**src/rtl/icache_responder.sv**
```systemverilog
// Direct-mapped, one-word-per-frame instruction cache between the datapath and the memory arbiter.
// Hits answer combinationally; misses fetch one word over the iREN/iwait handshake.
module icache_responder #(
    parameter int unsigned SETS   = 16,
    parameter int unsigned ADDR_W = 32
) (
    input  logic              CLK,
    input  logic              RST,
    input  logic              imemREN,
    input  logic [ADDR_W-1:0] imemaddr,
    output logic              ihit,
    output logic [ADDR_W-1:0] imemload,
    output logic              iREN,
    output logic [ADDR_W-1:0] iaddr,
    input  logic              iwait,
    input  logic [ADDR_W-1:0] iload,
    output logic [31:0]       hit_count,
    output logic [31:0]       miss_count
);

    localparam int unsigned IDX_W = $clog2(SETS);
    localparam int unsigned TAG_W = ADDR_W - IDX_W - 2;

    typedef enum logic [0:0] {StIdle, StFetch} state_t;

    state_t            r_state;
    state_t            w_state_d;
    logic [SETS-1:0]   r_valid;
    logic [TAG_W-1:0]  r_tag  [SETS];
    logic [ADDR_W-1:0] r_data [SETS];
    logic [ADDR_W-1:0] r_miss_addr;
    logic [31:0]       r_hit_count;
    logic [31:0]       r_miss_count;

    logic [IDX_W-1:0]  w_idx;
    logic [TAG_W-1:0]  w_tag;
    logic [IDX_W-1:0]  w_fill_idx;
    logic [TAG_W-1:0]  w_fill_tag;
    logic              w_lookup_hit;
    logic              w_miss;
    logic              w_fill;
    logic              w_unused;

    assign w_idx        = imemaddr[IDX_W+1:2];
    assign w_tag        = imemaddr[ADDR_W-1:IDX_W+2];
    assign w_fill_idx   = r_miss_addr[IDX_W+1:2];
    assign w_fill_tag   = r_miss_addr[ADDR_W-1:IDX_W+2];
    assign w_lookup_hit = imemREN & r_valid[w_idx] & (r_tag[w_idx] == w_tag);
    assign w_unused     = ^imemaddr[1:0];

    // Data is presented regardless of hit; consumers qualify it with ihit.
    assign imemload   = r_data[w_idx];
    assign hit_count  = r_hit_count;
    assign miss_count = r_miss_count;

    always_comb begin
        w_state_d = r_state;
        ihit      = 1'b0;
        iREN      = 1'b0;
        iaddr     = '0;
        w_miss    = 1'b0;
        w_fill    = 1'b0;
        unique case (r_state)
            StIdle: begin
                if (w_lookup_hit) begin
                    ihit = 1'b1;
                end else if (imemREN) begin
                    w_miss    = 1'b1;
                    w_state_d = StFetch;
                end
            end
            StFetch: begin
                iREN  = 1'b1;
                iaddr = r_miss_addr;
                if (!iwait) begin
                    w_fill    = 1'b1;
                    w_state_d = StIdle;
                end
            end
            default: w_state_d = StIdle;
        endcase
    end

    always_ff @(posedge CLK) begin
        if (RST) begin
            r_state      <= StIdle;
            r_valid      <= '0;
            r_miss_addr  <= '0;
            r_hit_count  <= '0;
            r_miss_count <= '0;
        end else begin
            r_state <= w_state_d;
            if (w_miss) begin
                r_miss_addr <= {imemaddr[ADDR_W-1:2], 2'b00};
                if (r_miss_count != 32'hFFFF_FFFF) begin
                    r_miss_count <= r_miss_count + 32'd1;
                end
            end
            if (ihit && (r_hit_count != 32'hFFFF_FFFF)) begin
                r_hit_count <= r_hit_count + 32'd1;
            end
            if (w_fill) begin
                r_valid[w_fill_idx] <= 1'b1;
            end
        end
    end

    // Tag/data arrays carry no reset; a reset during a fetch must not commit the fill.
    always_ff @(posedge CLK) begin
        if (w_fill && !RST) begin
            r_data[w_fill_idx] <= iload;
            r_tag[w_fill_idx]  <= w_fill_tag;
        end
    end

endmodule

```
**config.mk**
```make
export PLATFORM = ihp-sg13g2
export DESIGN_NAME = icache_responder
export DESIGN_NICKNAME = d
export VERILOG_FILES = /design/src/rtl/icache_responder.sv
export SDC_FILE = /design/constraint.sdc
export NUM_CORES = 1
export LEC_CHECK = 0
export BUFFER_PORTS_ARGS = -buffer_cell sg13g2_buf_4
export CAP_MARGIN = 10
export CORE_UTILIZATION = 50
export CTS_CLUSTER_DIAMETER = 150
export CTS_CLUSTER_SIZE = 6
export DETAILED_ROUTE_END_ITERATION = 8
export GPL_TIMING_DRIVEN = 0
export PLACE_DENSITY = 0.74
export SETUP_SLACK_MARGIN = 0.5
export SYNTH_ARGS = -nofsm -noshare
export SYNTH_HDL_FRONTEND = slang
export SYNTH_SLANG_ARGS = --single-unit
```
**constraint.sdc**
```tcl
create_clock -name CLK -period 2.3 [get_ports CLK]
set_input_delay 0.23 -clock CLK [delete_from_list [all_inputs] [get_ports CLK]]
set_output_delay 0.23 -clock CLK [all_outputs]
set_load 0.02 [all_outputs]
```
# Word-level counts from Yosys, hierarchy flattened
# Memory sizes are Yosys's and may differ from the RTL's.
# Cells that the tools add are included.
[op_classes]
n_bitwise = 4
n_reduce_logical = 5
eq_ne = 3
n_mux = 17
n_lt_le_gt_ge = 3
n_addsub = 2
[ops]
columns = ["op", "count"]
rows = [
  ["32-bit by 1-bit adder with 32-bit output (second input constant)", 2],
  ["32-bit != test (second input constant)", 2],
  ["32-bit two-way mux", 1],
  ["26-bit == test", 1],
  ["16-bit bitwise OR", 1],
  ["1-bit two-way mux", 13],
  ["4-bit by 5-bit less-than comparator with 1-bit output (second input constant)", 2],
  ["1-bit binary-select mux with 4-bit select", 1],
  ["1-bit demux with 4-bit select", 1],
  ["4-bit by 1-bit >= comparator with 1-bit output (second input constant)", 1],
  ["1-bit logical AND", 3],
  ["1-bit bitwise AND", 2],
  ["1-bit case mux with 2 select lines", 1],
  ["2-bit AND reduction", 1],
  ["1-bit logical NOT", 1],
  ["1-bit NOT", 1],
]
[totals]
reg_bits = 111
inputBits = 68
ramBits = 928
out_inout_bits = 130
mem_count = 2
[memory_table]
columns = ["name", "words", "word_bits", "rd", "rd_ports_with_merged_regs", "wr", "line", "rtl"]
rows = [
  ["r_data", 16, 32, 1, 0, 1, "30", "logic [ADDR_W-1:0] r_data [SETS];"],
  ["r_tag", 16, 26, 1, 0, 1, "29", "logic [TAG_W-1:0] r_tag [SETS];"],
]

# Longest topological paths before layout
# Gate-level depths: netlist of run 1.
[depth]
depth_word = 7
ltp_mapped = 16
depth_no_buf = 9

# Worst setup path after synthesis of run 1
# Ideal clock, no wire load.
[synth_timing]
path_type = "input to register"
start = "input port imemaddr[4]"
end = "register r_hit_count[26], in the netlist hit_count[26]"
t_arrival_ns = 1.944
stages = 14
setup_ns = 0.118
slack_ns = 0.238
t_required_ns = 2.182
path_cell_list = "buf_8 > buf_4 > buf_8 > mux4_1 > mux4_1 > xor2_1 > a221oi_1 > nand4_1 > buf_2 > nor3_1 > buf_4 > buf_8 > nand4_1 > mux2_1"
[synth_between]
elab_chain_len = 7
elab_cells_between_ends = 9
cone_classes = "eq/ne (1); mux (4); bitwise (2); reduce/logical (1); memory (1)"
[synth_lines]
columns = ["item", "line", "rtl"]
rows = [
  ["from (decl)", "10", "input logic [ADDR_W-1:0] imemaddr,"],
  ["branches (longest 3 deep; another with memory read 16 x 26 bit)", "--", ""],
  ["1-bit bitwise AND *", "48", "assign w_lookup_hit = imemREN & r_valid[w_idx] & (r_tag[w_idx] == w_tag);"],
  ["1-bit two-way mux *", "65", "if (w_lookup_hit) begin"],
  ["1-bit two-way mux *", "63", "unique case (r_state)"],
  ["1-bit logical AND *", "99", "if (ihit && (r_hit_count != 32'hFFFF_FFFF)) begin"],
  ["to (signal assigned)", "100", "r_hit_count <= r_hit_count + 32'd1;"],
  ["to (decl)", "32", "logic [31:0] r_hit_count;"],
]
# Mark *: on every way between the ends. The select of a mux whose other input is x is not followed.
# A chain may end at the register's enable or synchronous reset.

# Worst setup path after layout of run 1
[layout_timing]
start = "input port imemaddr[3]"
end = "register r_miss_addr[9]"
[layout_between]
elab_chain_len = 6
elab_cells_between_ends = 8
cone_classes = "eq/ne (1); mux (4); bitwise (2); memory (1)"
[layout_lines]
columns = ["item", "line", "rtl"]
rows = [
  ["branches (longest 3 deep; another with memory read 16 x 26 bit)", "--", ""],
  ["1-bit bitwise AND *", "48", ""],
  ["1-bit two-way mux *", "65", ""],
  ["1-bit two-way mux *", "63", ""],
  ["to (signal assigned)", "94", "r_miss_addr <= {imemaddr[ADDR_W-1:2], 2'b00};"],
  ["to (decl)", "31", "logic [ADDR_W-1:0] r_miss_addr;"],
]
# Marked as above.

==> reports/results.ini, run 1 <==
[timing]
finClkSkew_ps = 15.0
drv_fanout = 1
layout_setup_ws_ps = -503
setup-violations-final = 96
fmax_mhz = 357
finalCriticalPeriod_ps = 2800
slew_viol_final = 0
max_slew_margin_pct = 79.2
report.final.hold_viol_count = 0
rsz0062_at_grt = yes
tns_ps = -38080
period_share_pct = 122
tightestPinTransition_ps = 520

[placed_design]
port_buffers = 156
dp_hpwl_um = 153000
dp_slack_ps = -2710
dp_cells = 4763
place_congestion = 0.469

[logic_synthesis]
synth_comb_area_leader = multiplexers
yosysSeqAreaShare_pct = 57.4
synth_mux_area_share_pct = 33.0
synthSimpleGateAreaFrac_pct = 3.73
synth_area_leaders = dfrbpq_1 (57%), mux2_1 (22%), mux4_1 (11%)
synthCells = 3280
synth-compound-area-share_pct = 1.14
synth-xor-area-share_pct = 0.622
ys.flop_type = dfrbpq_1
synth-seq-cells = 1039
yosys_warnings = 1
yosys.area.top_type = dfrbpq_1
synth.avg_cell_area_um2 = 27.1
synth_area_um2 = 88700
synth_top_area_share_pct = 57.4
ys_types = 36

[die]
rows = 111
boundaryPins = 198
core_um2 = 177000
start_util_pct = 50.2
die_y_um = 456
tap_cells = 0
fp.dieW_um = 456
fp.dieArea_um2 = 208000

[clock_tree]
cts.path.max_buffers = 4
cts_root_buf = buf_16
path_clk_slew_ps = 20
clk_latency_ps = 420
cts_made_buffers = 223
htreeDepth = 5
cts.sink_count = 1039
tritoncts = built

[setup_path]
critical_path_class = in2reg
slowest_stage = a221oi_1
required_ps = 2600
path_buf_inv = 16
path_cells = buf_2, buf_4, buf_16, buf_8, buf_8, buf_4, buf_8, nand2_1, nand3_1, a21o_1, a221oi_1, nand4_1, buf_2, buf_4, o21ai_1, buf_2, buf_8, buf_8, buf_8, buf_8, buf_16, buf_16, mux2_1, and2_1
cp.arrival_ps = 3100
cpMostUsedCell = buf_8
cp_top_family = buffers and inverters
path_max_fanout = 8
worstSetupEndpointType = flip-flop
max_stage_delay_ps = 440
critPathLaunchType = primary input

[status]
status = finished, violations left
violations = fanout limit, setup timing

[pwr]
p_leak_uw = 4.84
p_per_area_nw_per_um2 = 431
peakVddDrop_v = 0.00897

[drt]
first_pass_iters = 5
drc = 0
ant_nets = 0
drt-total-wl_um = 207000
routed_via_density = 6.19
vias = 31300
drt_iter0_drc = 1869
routedWlPerCell_um = 41.0

[grt]
grt_pass1_vias = 32900
top_usage_layer = Metal2
grt-ovfl-total = 0
use_metal4_pct = 0.487
track_usage_pct = 12.6
grtUsagemetal2_pct = 30.1
grt_pass1_wl_um = 291000
grt_use_metal3_pct = 20.5
antenna_found_initial = 0
grt_max_degree = 17

[min_path]
hold_path_class = in2reg

[finish]
fin_cells = 5058
fill_cells = 7294
drive_above_1_share_pct = 15.2
nets = 5108
area_growth_pct = 31.4
insertedDiodeCount = 0

[run]
drv_cap = 0

[cells by family after synthesis]
logic type,Yosys count
AO/OA/AOI/OAI,102
other,2
XOR/XNOR,38
flip-flops,1039
multiplexers,1330
AND/OR/NAND/NOR,349
buffers and inverters,420
[area by class of cell]
class,instances,area (um^2),area share (%)
inverters,30,165,0.142
repair buffers,496,7740,6.64
clock inverters,2,16.3,0.0140
plain buffers,390,5100,4.38
tie cells,1041,7560,6.48
flip-flops and latches,1039,50900,43.7
multi-input cells,1819,34300,29.4
clock buffers,241,10800,9.25
[cells in the final DEF, fill, tap and decap left out, types with 31 or more instances in the layout]
cell	netlist	routed
nand3_1	37	37
mux2_1	1072	1072
mux4_1	258	258
buf_1	315	393
nor2_1	50	49
buf_8	23	149
and2_1	82	76
o21ai_1	42	42
xnor2_1	31	31
buf_2	21	64
dfrbpq_1	1039	1034
nor2b_1	33	33
buf_4	30	218
tiehi	1	1039
buf_16	1	295
[worst min-delay path, cell delays in order]
cell    delay [ps]
buf_4           60
mux2_1         110
and2_1          70
[layer usage]
metal / routed length [um] / share of wire [%]
Metal5: 181 / 0.087
Metal4: 6880 / 3.3
Metal3: 92500 / 45
Metal2: 108000 / 52
[report_power, final]
group | switching [uW] | total, uW | internal (uW)
Sequential | 286 | 25900 | 25600
Clock | 6450 | 21400 | 15000
Combinational | 1280 | 2910 | 1620
Total | 8030 | 50300 | 42200
[timing repair]
| item | 4_1_cts | 5_1_grt |
|---|---|---|
| pin swaps | 27 | 21 |
| endpoints found under the setup margin | 1101 | 750 |
| endpoints found under the hold margin | 9 | 3 |
| hold buffers | 5 | 3 |
| gates resized for setup | 491 | 183 |
| setup buffers | 29 | 15 |
[path summary, 6_finish.rpt]
| path | from | end | slack [ps] | cells past startpoint |
|---|---|---|---|---|
| worst min register to register | r_valid[12]$_SDFFE_PP0P_ | r_valid[12]$_SDFFE_PP0P_ | 310 | 2 |
| worst min-delay path | imemaddr[14] | r_miss_addr[14]$_SDFFE_PP0P_ | 90 | 3 |
| worst max register to register | r_tag[3][4]$_DFFE_PP_ | r_miss_addr[9]$_SDFFE_PP0P_ | -420 | 18 |
| worst max-delay path | imemaddr[3] | r_miss_addr[9]$_SDFFE_PP0P_ | -500 | 24 |
[flip-flops by register name (all words and copies together) (netlist names)]
signal	flops
hit_count	32
r_data	512
r_state	1
miss_count	32
r_valid	16
r_miss_addr	30
r_tag	416
[per-stage QoR]
stage	hold slack (ps)	total power (uW)	util (%)	instance area, um^2
finish	89.0	50300	66.0	117000
global route	5.35	51200	66.0	117000
CTS	4.49	50100	65.2	115000
detailed placement	297	28600	57.2	101000
global placement	293	28400	56.0	98900
floorplan	278	27800	-	96600
[cells in the mapped netlist (2+ instances only)]
master,count
mux2_1,1072
dfrbpq_1,1039
buf_1,315
mux4_1,258
and2_1,82
nor2_1,50
o21ai_1,42
nand3_1,37
a21oi_1,35
nand2_1,33
nor2b_1,33
xnor2_1,31
buf_4,30
inv_1,30
nand4_1,30
buf_8,23
buf_2,21
or3_1,20
and3_1,14
nor3_1,14
a21o_1,11
and4_1,10
a22oi_1,7
nor4_1,7
xor2_1,7
a21oi_2,5
nand2b_1,5
or2_1,5
nand2_2,3
nand3b_1,3
a221oi_1,2
nor4_2,2
Note: power is estimated with default switching activity, not from simulation.
==> run 2: changes to the inputs <==
--- a/config.mk
+++ b/config.mk
@@ -17,3 +17,4 @@
 export SYNTH_ARGS = -nofsm -noshare
 export SYNTH_HDL_FRONTEND = slang
 export SYNTH_SLANG_ARGS = --single-unit
+export TNS_END_PERCENT = 30
==> run 2 against run 1 <==
The flow still finishes with violations (fanout limit, setup timing); sequential power about the same; worst setup slack got worse by 92 ps; wire length increased by 0.42%; clock-buffer cell count decreased by 4; power about the same; via count increased by 0.97%; critical path depth decreased by 2; first-iteration DRC count increased by 8.9%; die area unchanged; register-to-register slack got worse by 120 ps; non-clock buffer count increased by 21; cell area increased by 0.44%.
==> reports/results.ini, run 2 (synthesized netlist as in run 1, its figures left out) <==
[pwr]
p_per_area_nw_per_um2 = 429
combPwrFrac_pct = 5.8
clkPwrFrac_pct = 42.6
net-switching-power_uw = 8040
p_int_uw = 42200
p_sw_share_pct = 16.0
peakVddDrop_v = 0.00691
seq_power_share_pct = 51.6
p_leak_uw = 4.83

[drt]
routedLengthmetal2_um = 108000
routedWlPerCell_um = 41.0
drt_iter0_drc = 2036
drc = 0
routed_via_density = 6.23
first_pass_iters = 5
ant_nets = 0
metal4_wirelength_um = 7460
dr_wl_metal3_um = 92500
drt-total-wl_um = 208000
vias = 31600

[grt]
grt-ovfl-total = 0
grt_max_degree = 17
grt_pass1_vias = 33200
grt_pass1_wl_um = 293000
track_usage_pct = 12.6
antenna_found_initial = 0

[setup_path]
cp.arrival_ps = 3170
path_max_fanout = 8
worstSetupEndpointType = flip-flop
required_ps = 2570
critPathLaunchType = primary input
critical_path_class = in2reg

[die]
tap_cells = 0
start_util_pct = 50.2
fp.dieW_um = 456
boundaryPins = 198
fp.dieArea_um2 = 208000
rows = 111
core_um2 = 177000
die_y_um = 456

[finish]
largest_reg_flops = 512
final_common_cell = mux2_1
top_register = r_data
fin_cells = 5075
seq_area_um2 = 50900
drive_above_1_share_pct = 15.5
final_cell_mix = mux2_1 (1072), tiehi (1039), dfrbpq_1 (1033)
insertedDiodeCount = 0
reg.largest.list = r_data: 512 flops, r_tag: 416 flops
fill_cells = 7221
fin_util_pct = 66.3
multi_input_area_um2 = 34300
area_growth_pct = 31.9
nets = 5129

[clock_tree]
cts_made_buffers = 223
tritoncts = built
cts_root_buf = buf_16
htreeDepth = 5
cts.sink_count = 1039
path_clk_slew_ps = 20
clk_latency_ps = 420
cts.path.max_buffers = 4

[timing]
finalCriticalPeriod_ps = 2900
drv_fanout = 1
rsz0062_at_grt = yes
layout_setup_ws_ps = -595
period_share_pct = 126
finClkSkew_ps = 21.0
setup-violations-final = 96
report.final.hold_viol_count = 0
fmax_mhz = 345
slew_viol_final = 0
max_slew_margin_pct = 78.2
tightestPinTransition_ps = 547

[placed_design]
place_congestion = 0.469
dp_hpwl_um = 154000
port_buffers = 156
dp_cells = 4763

[status]
violations = fanout limit, setup timing
status = finished, violations left

[run]
drv_cap = 0

[min_path]
hold_path_class = in2reg

## run 2: cell types whose count changed in the layout (fill, tap and decap cells not counted), sizes merged
cell	delta
dlygate4sd3	+11
buf	+6
## run 2: routing by layer
metal,vias up,track usage [%],share of wire [%]
Metal5,-,0,0.088
Metal4,12,0.537,3.6
Metal3,808,20.5,44
Metal1,15600,-,-
Metal2,15200,30.3,52
## run 2: layout make-up
| cell class | instances | share of cell area (%) |
|---|---|---|
| clock inverters | 2 | 0.0139 |
| inverters | 30 | 0.139 |
| flip-flops and latches | 1039 | 43.5 |
| repair buffers | 517 | 7.03 |
| tie cells | 1041 | 6.45 |
| plain buffers | 390 | 4.37 |
| multi-input cells | 1819 | 29.3 |
| clock buffers | 237 | 9.18 |
## run 2: worst paths after layout
check | startpoint | endpoint | slack (ps) | cells after the start
setup / recovery | imemaddr[4] | miss_count[7]$_SDFFE_PP0P_ | -600 | 22
hold / removal | imemaddr[31] | r_miss_addr[31]$_SDFFE_PP0P_ | 90 | 3
setup reg to reg | r_tag[4][4]$_DFFE_PP_ | miss_count[7]$_SDFFE_PP0P_ | -540 | 19
hold reg to reg | r_valid[14]$_SDFFE_PP0P_ | r_valid[14]$_SDFFE_PP0P_ | 310 | 2
## run 2: power groups by stage
stage | clock network (uW) | logic [uW] | registers [uW]
after global placement | 0 | 2350 | 26100
after detailed placement | 0 | 2520 | 26100
after floorplan | 0 | 1810 | 26000
after global routing | 22100 | 3110 | 26000
final | 21400 | 2940 | 25900
after CTS | 21300 | 2820 | 25900
## run 2: worst max-delay path, cell delays in order
cell	delay [ps]
buf_16	60
buf_4	120
buf_4	170
mux2_1	180
mux4_1	240
xnor2_1	170
nand3_1	120
a221oi_1	460
nand4_1	300
buf_2	170
buf_8	90
o21ai_1	90
buf_2	110
buf_8	70
buf_16	60
buf_16	60
buf_16	80
buf_16	70
buf_16	70
buf_16	70
o21ai_1	60
a21oi_1	100
## run 2: through the flow
step | power (uW) | worst slack (ps) | hold WS, ps | instance area, um^2 | TNS, ps
floorplan | 27800 | 339 | 278 | 96600 | 0
global placement | 28400 | -791 | 291 | 98800 | -95840
detailed placement | 28600 | -2670 | 293 | 101000 | -387410
CTS | 50100 | -458 | 6.09 | 116000 | -32130
global route | 51200 | -615 | 4.86 | 117000 | -48000
finish | 50300 | -595 | 90.3 | 117000 | -47340
## run 2: timing repair
item / CTS / global route
endpoints found under the setup margin: 1090 / 807
hold buffers: 19 / 0
pin swaps: 30 / 49
endpoints found under the hold margin: 90 / 0
setup buffers: 33 / 21
resized for setup: 500 / 210
==> run 3: changes to the inputs <==
==> constraint.sdc (replaced) <==
create_clock -name CLK -period 3.51 [get_ports CLK]
set_input_delay 0.351 -clock CLK [delete_from_list [all_inputs] [get_ports CLK]]
set_output_delay 0.351 -clock CLK [all_outputs]
set_load 0.02 [all_outputs]
==> run 3 against run 2 <==
The run ends with fanout limit unresolved; clock power fell by 35%; wire length fell by 2.6%; sequential power fell by 34%; critical path type is now in2out; largest cell class unchanged; largest power group unchanged.
==> reports/results.ini, run 3 (synthesized netlist as in run 1, its figures left out) <==
[timing]
tns_ps = 0
finClkSkew_ps = 17.6
fmax_mhz = 326
drv_fanout = 1
layout_setup_ws_ps = 444
report.final.hold_viol_count = 0
finalCriticalPeriod_ps = 3070
tightestPinTransition_ps = 503
slew_viol_final = 0
setup-violations-final = 0
max_slew_margin_pct = 79.9
period_share_pct = 87.3
rsz0062_at_grt = yes

[die]
fp.dieArea_um2 = 208000
rows = 111
die_y_um = 456
boundaryPins = 198
core_um2 = 177000
start_util_pct = 50.2
fp.dieW_um = 456
tap_cells = 0

[placed_design]
dp_slack_ps = -1450
dp_hpwl_um = 153000
place_congestion = 0.464
port_buffers = 156

[finish]
nets = 5063
largest_reg_flops = 512
final_cell_mix = mux2_1 (1072), tiehi (1039), dfrbpq_1 (1038)
final_common_cell = mux2_1
drive_above_1_share_pct = 11.3
top_register = r_data
insertedDiodeCount = 0
reg.largest.list = r_data: 512 flops, r_tag: 416 flops
area_growth_pct = 26.5
fill_cells = 7703

[setup_path]
required_ps = 3160
cp_top_family = buffers and inverters
r2r-start = r_state$_SDFF_PP0_
cp.arrival_ps = 2710
cpMostUsedCell = buf_2
worstSetupEndpointType = primary output
max_stage_delay_ps = 420
endpoint = ihit
rrSetupSlack_ps = 600
critical_path_class = in2out
critPathLaunchType = primary input
r2r-end = r_data[1][26]$_DFFE_PP_
path_cells = buf_2, buf_2, buf_2, mux4_1, mux2_1, xnor2_1, nand3_1, a221oi_1, nand4_1, buf_2, nor3_2, buf_4, buf_8, buf_8
critPathLaunch = imemaddr[3]
r2r_cells = 11
path_max_fanout = 8
path_depth = 14
path_buf_inv = 7
slowest_stage = a221oi_1

[clock_tree]
path_clk_slew_ps = 20
cts_root_buf = buf_16
hold_buffers = 0
clk_latency_ps = 430
htreeDepth = 5
cts_made_buffers = 223
cts.path.max_buffers = 4
tritoncts = built
cts.sink_count = 1039

[drt]
drt-total-wl_um = 203000
drt_iter0_drc = 1811
routed_via_density = 6.18
routedWlPerCell_um = 40.5
first_pass_iters = 5
drc = 0
ant_nets = 0
vias = 31000

[grt]
antenna_found_initial = 3
grt_max_degree = 17
grt_pass1_vias = 32600
track_usage_pct = 12.3
grt-ovfl-total = 0
grt_pass1_wl_um = 285000

[status]
status = finished, violations left
violations = fanout limit

[pwr]
p_leak_uw = 4.96
p_per_area_nw_per_um2 = 291
peakVddDrop_v = 0.00722

[min_path]
hold_path_class = in2reg

[run]
drv_cap = 0

## run 3: layout make-up
class | count | area, um^2 | area share [%]
plain buffers | 390 | 3590 | 3.20
multi-input cells | 1819 | 34200 | 30.4
clock buffers | 237 | 10800 | 9.58
repair buffers | 451 | 5120 | 4.56
tie cells | 1041 | 7560 | 6.73
flip-flops and latches | 1039 | 50900 | 45.3
inverters | 30 | 165 | 0.147
clock inverters | 2 | 16.3 | 0.0145
## run 3: worst min path at each step
stage	depth (start not counted)	startpoint	slack, ps	end
after floorplan	2	r_valid[11]$_SDFFE_PP0P_	280	r_valid[11]$_SDFFE_PP0P_
after global placement	2	r_valid[11]$_SDFFE_PP0P_	290	r_valid[11]$_SDFFE_PP0P_
after detailed placement	2	r_valid[9]$_SDFFE_PP0P_	300	r_valid[9]$_SDFFE_PP0P_
after CTS	3	iwait	60	r_state$_SDFF_PP0_
after global routing	3	iwait	50	r_state$_SDFF_PP0_
final	3	iwait	120	r_state$_SDFF_PP0_
## run 3: report_power, final
group          switching [uW]  internal (uW)  total (uW)
combinational             810            909        1720
sequential                185          16800       17000
clock                    4200           9800       14000
## run 3: what timing repair did
action / CTS / global route
resized for setup: 113 / 53
endpoints found under the setup margin: 156 / 188
pin swaps: 7 / 13
setup buffers: 2 / 5
## run 3: metrics by stage
| step | power [uW] | utilization [%] | cell area [um^2] | std cells | hold WS, ps |
|---|---|---|---|---|---|
| 2_1_floorplan | 18200 | - | 96300 | 4319 | 278 |
| 3_3_place_gp | 18600 | 55.8 | 98500 | 4475 | 293 |
| 3_5_place_dp | 18700 | 57.0 | 101000 | 4763 | 296 |
| 4_1_cts | 32600 | 63.3 | 112000 | 5004 | 62.6 |
| 5_1_grt | 33300 | 63.6 | 112000 | 5009 | 45.5 |
| 6_report | 32700 | 63.6 | 112000 | 5009 | 125 |
## run 3: routing by layer
metal	wire [um]	track usage, %	vias up	part of all wire (%)
Metal1	-	-	15500	-
Metal2	104000	29.0	14800	51
Metal3	93000	20.7	647	46
Metal4	6180	0.416	19	3.0
Metal5	205	0	-	0.10
## run 3: worst reg2reg max path, stage delays in order (launching register included)
cell and delay, ps:
dfrbpq_1 190, buf_2 110, buf_2 200, nand2_1 100, nor3_1 230, and2_1 150, buf_1 290, buf_1 260
buf_1 390, buf_1 280, buf_1 350, mux2_1 240
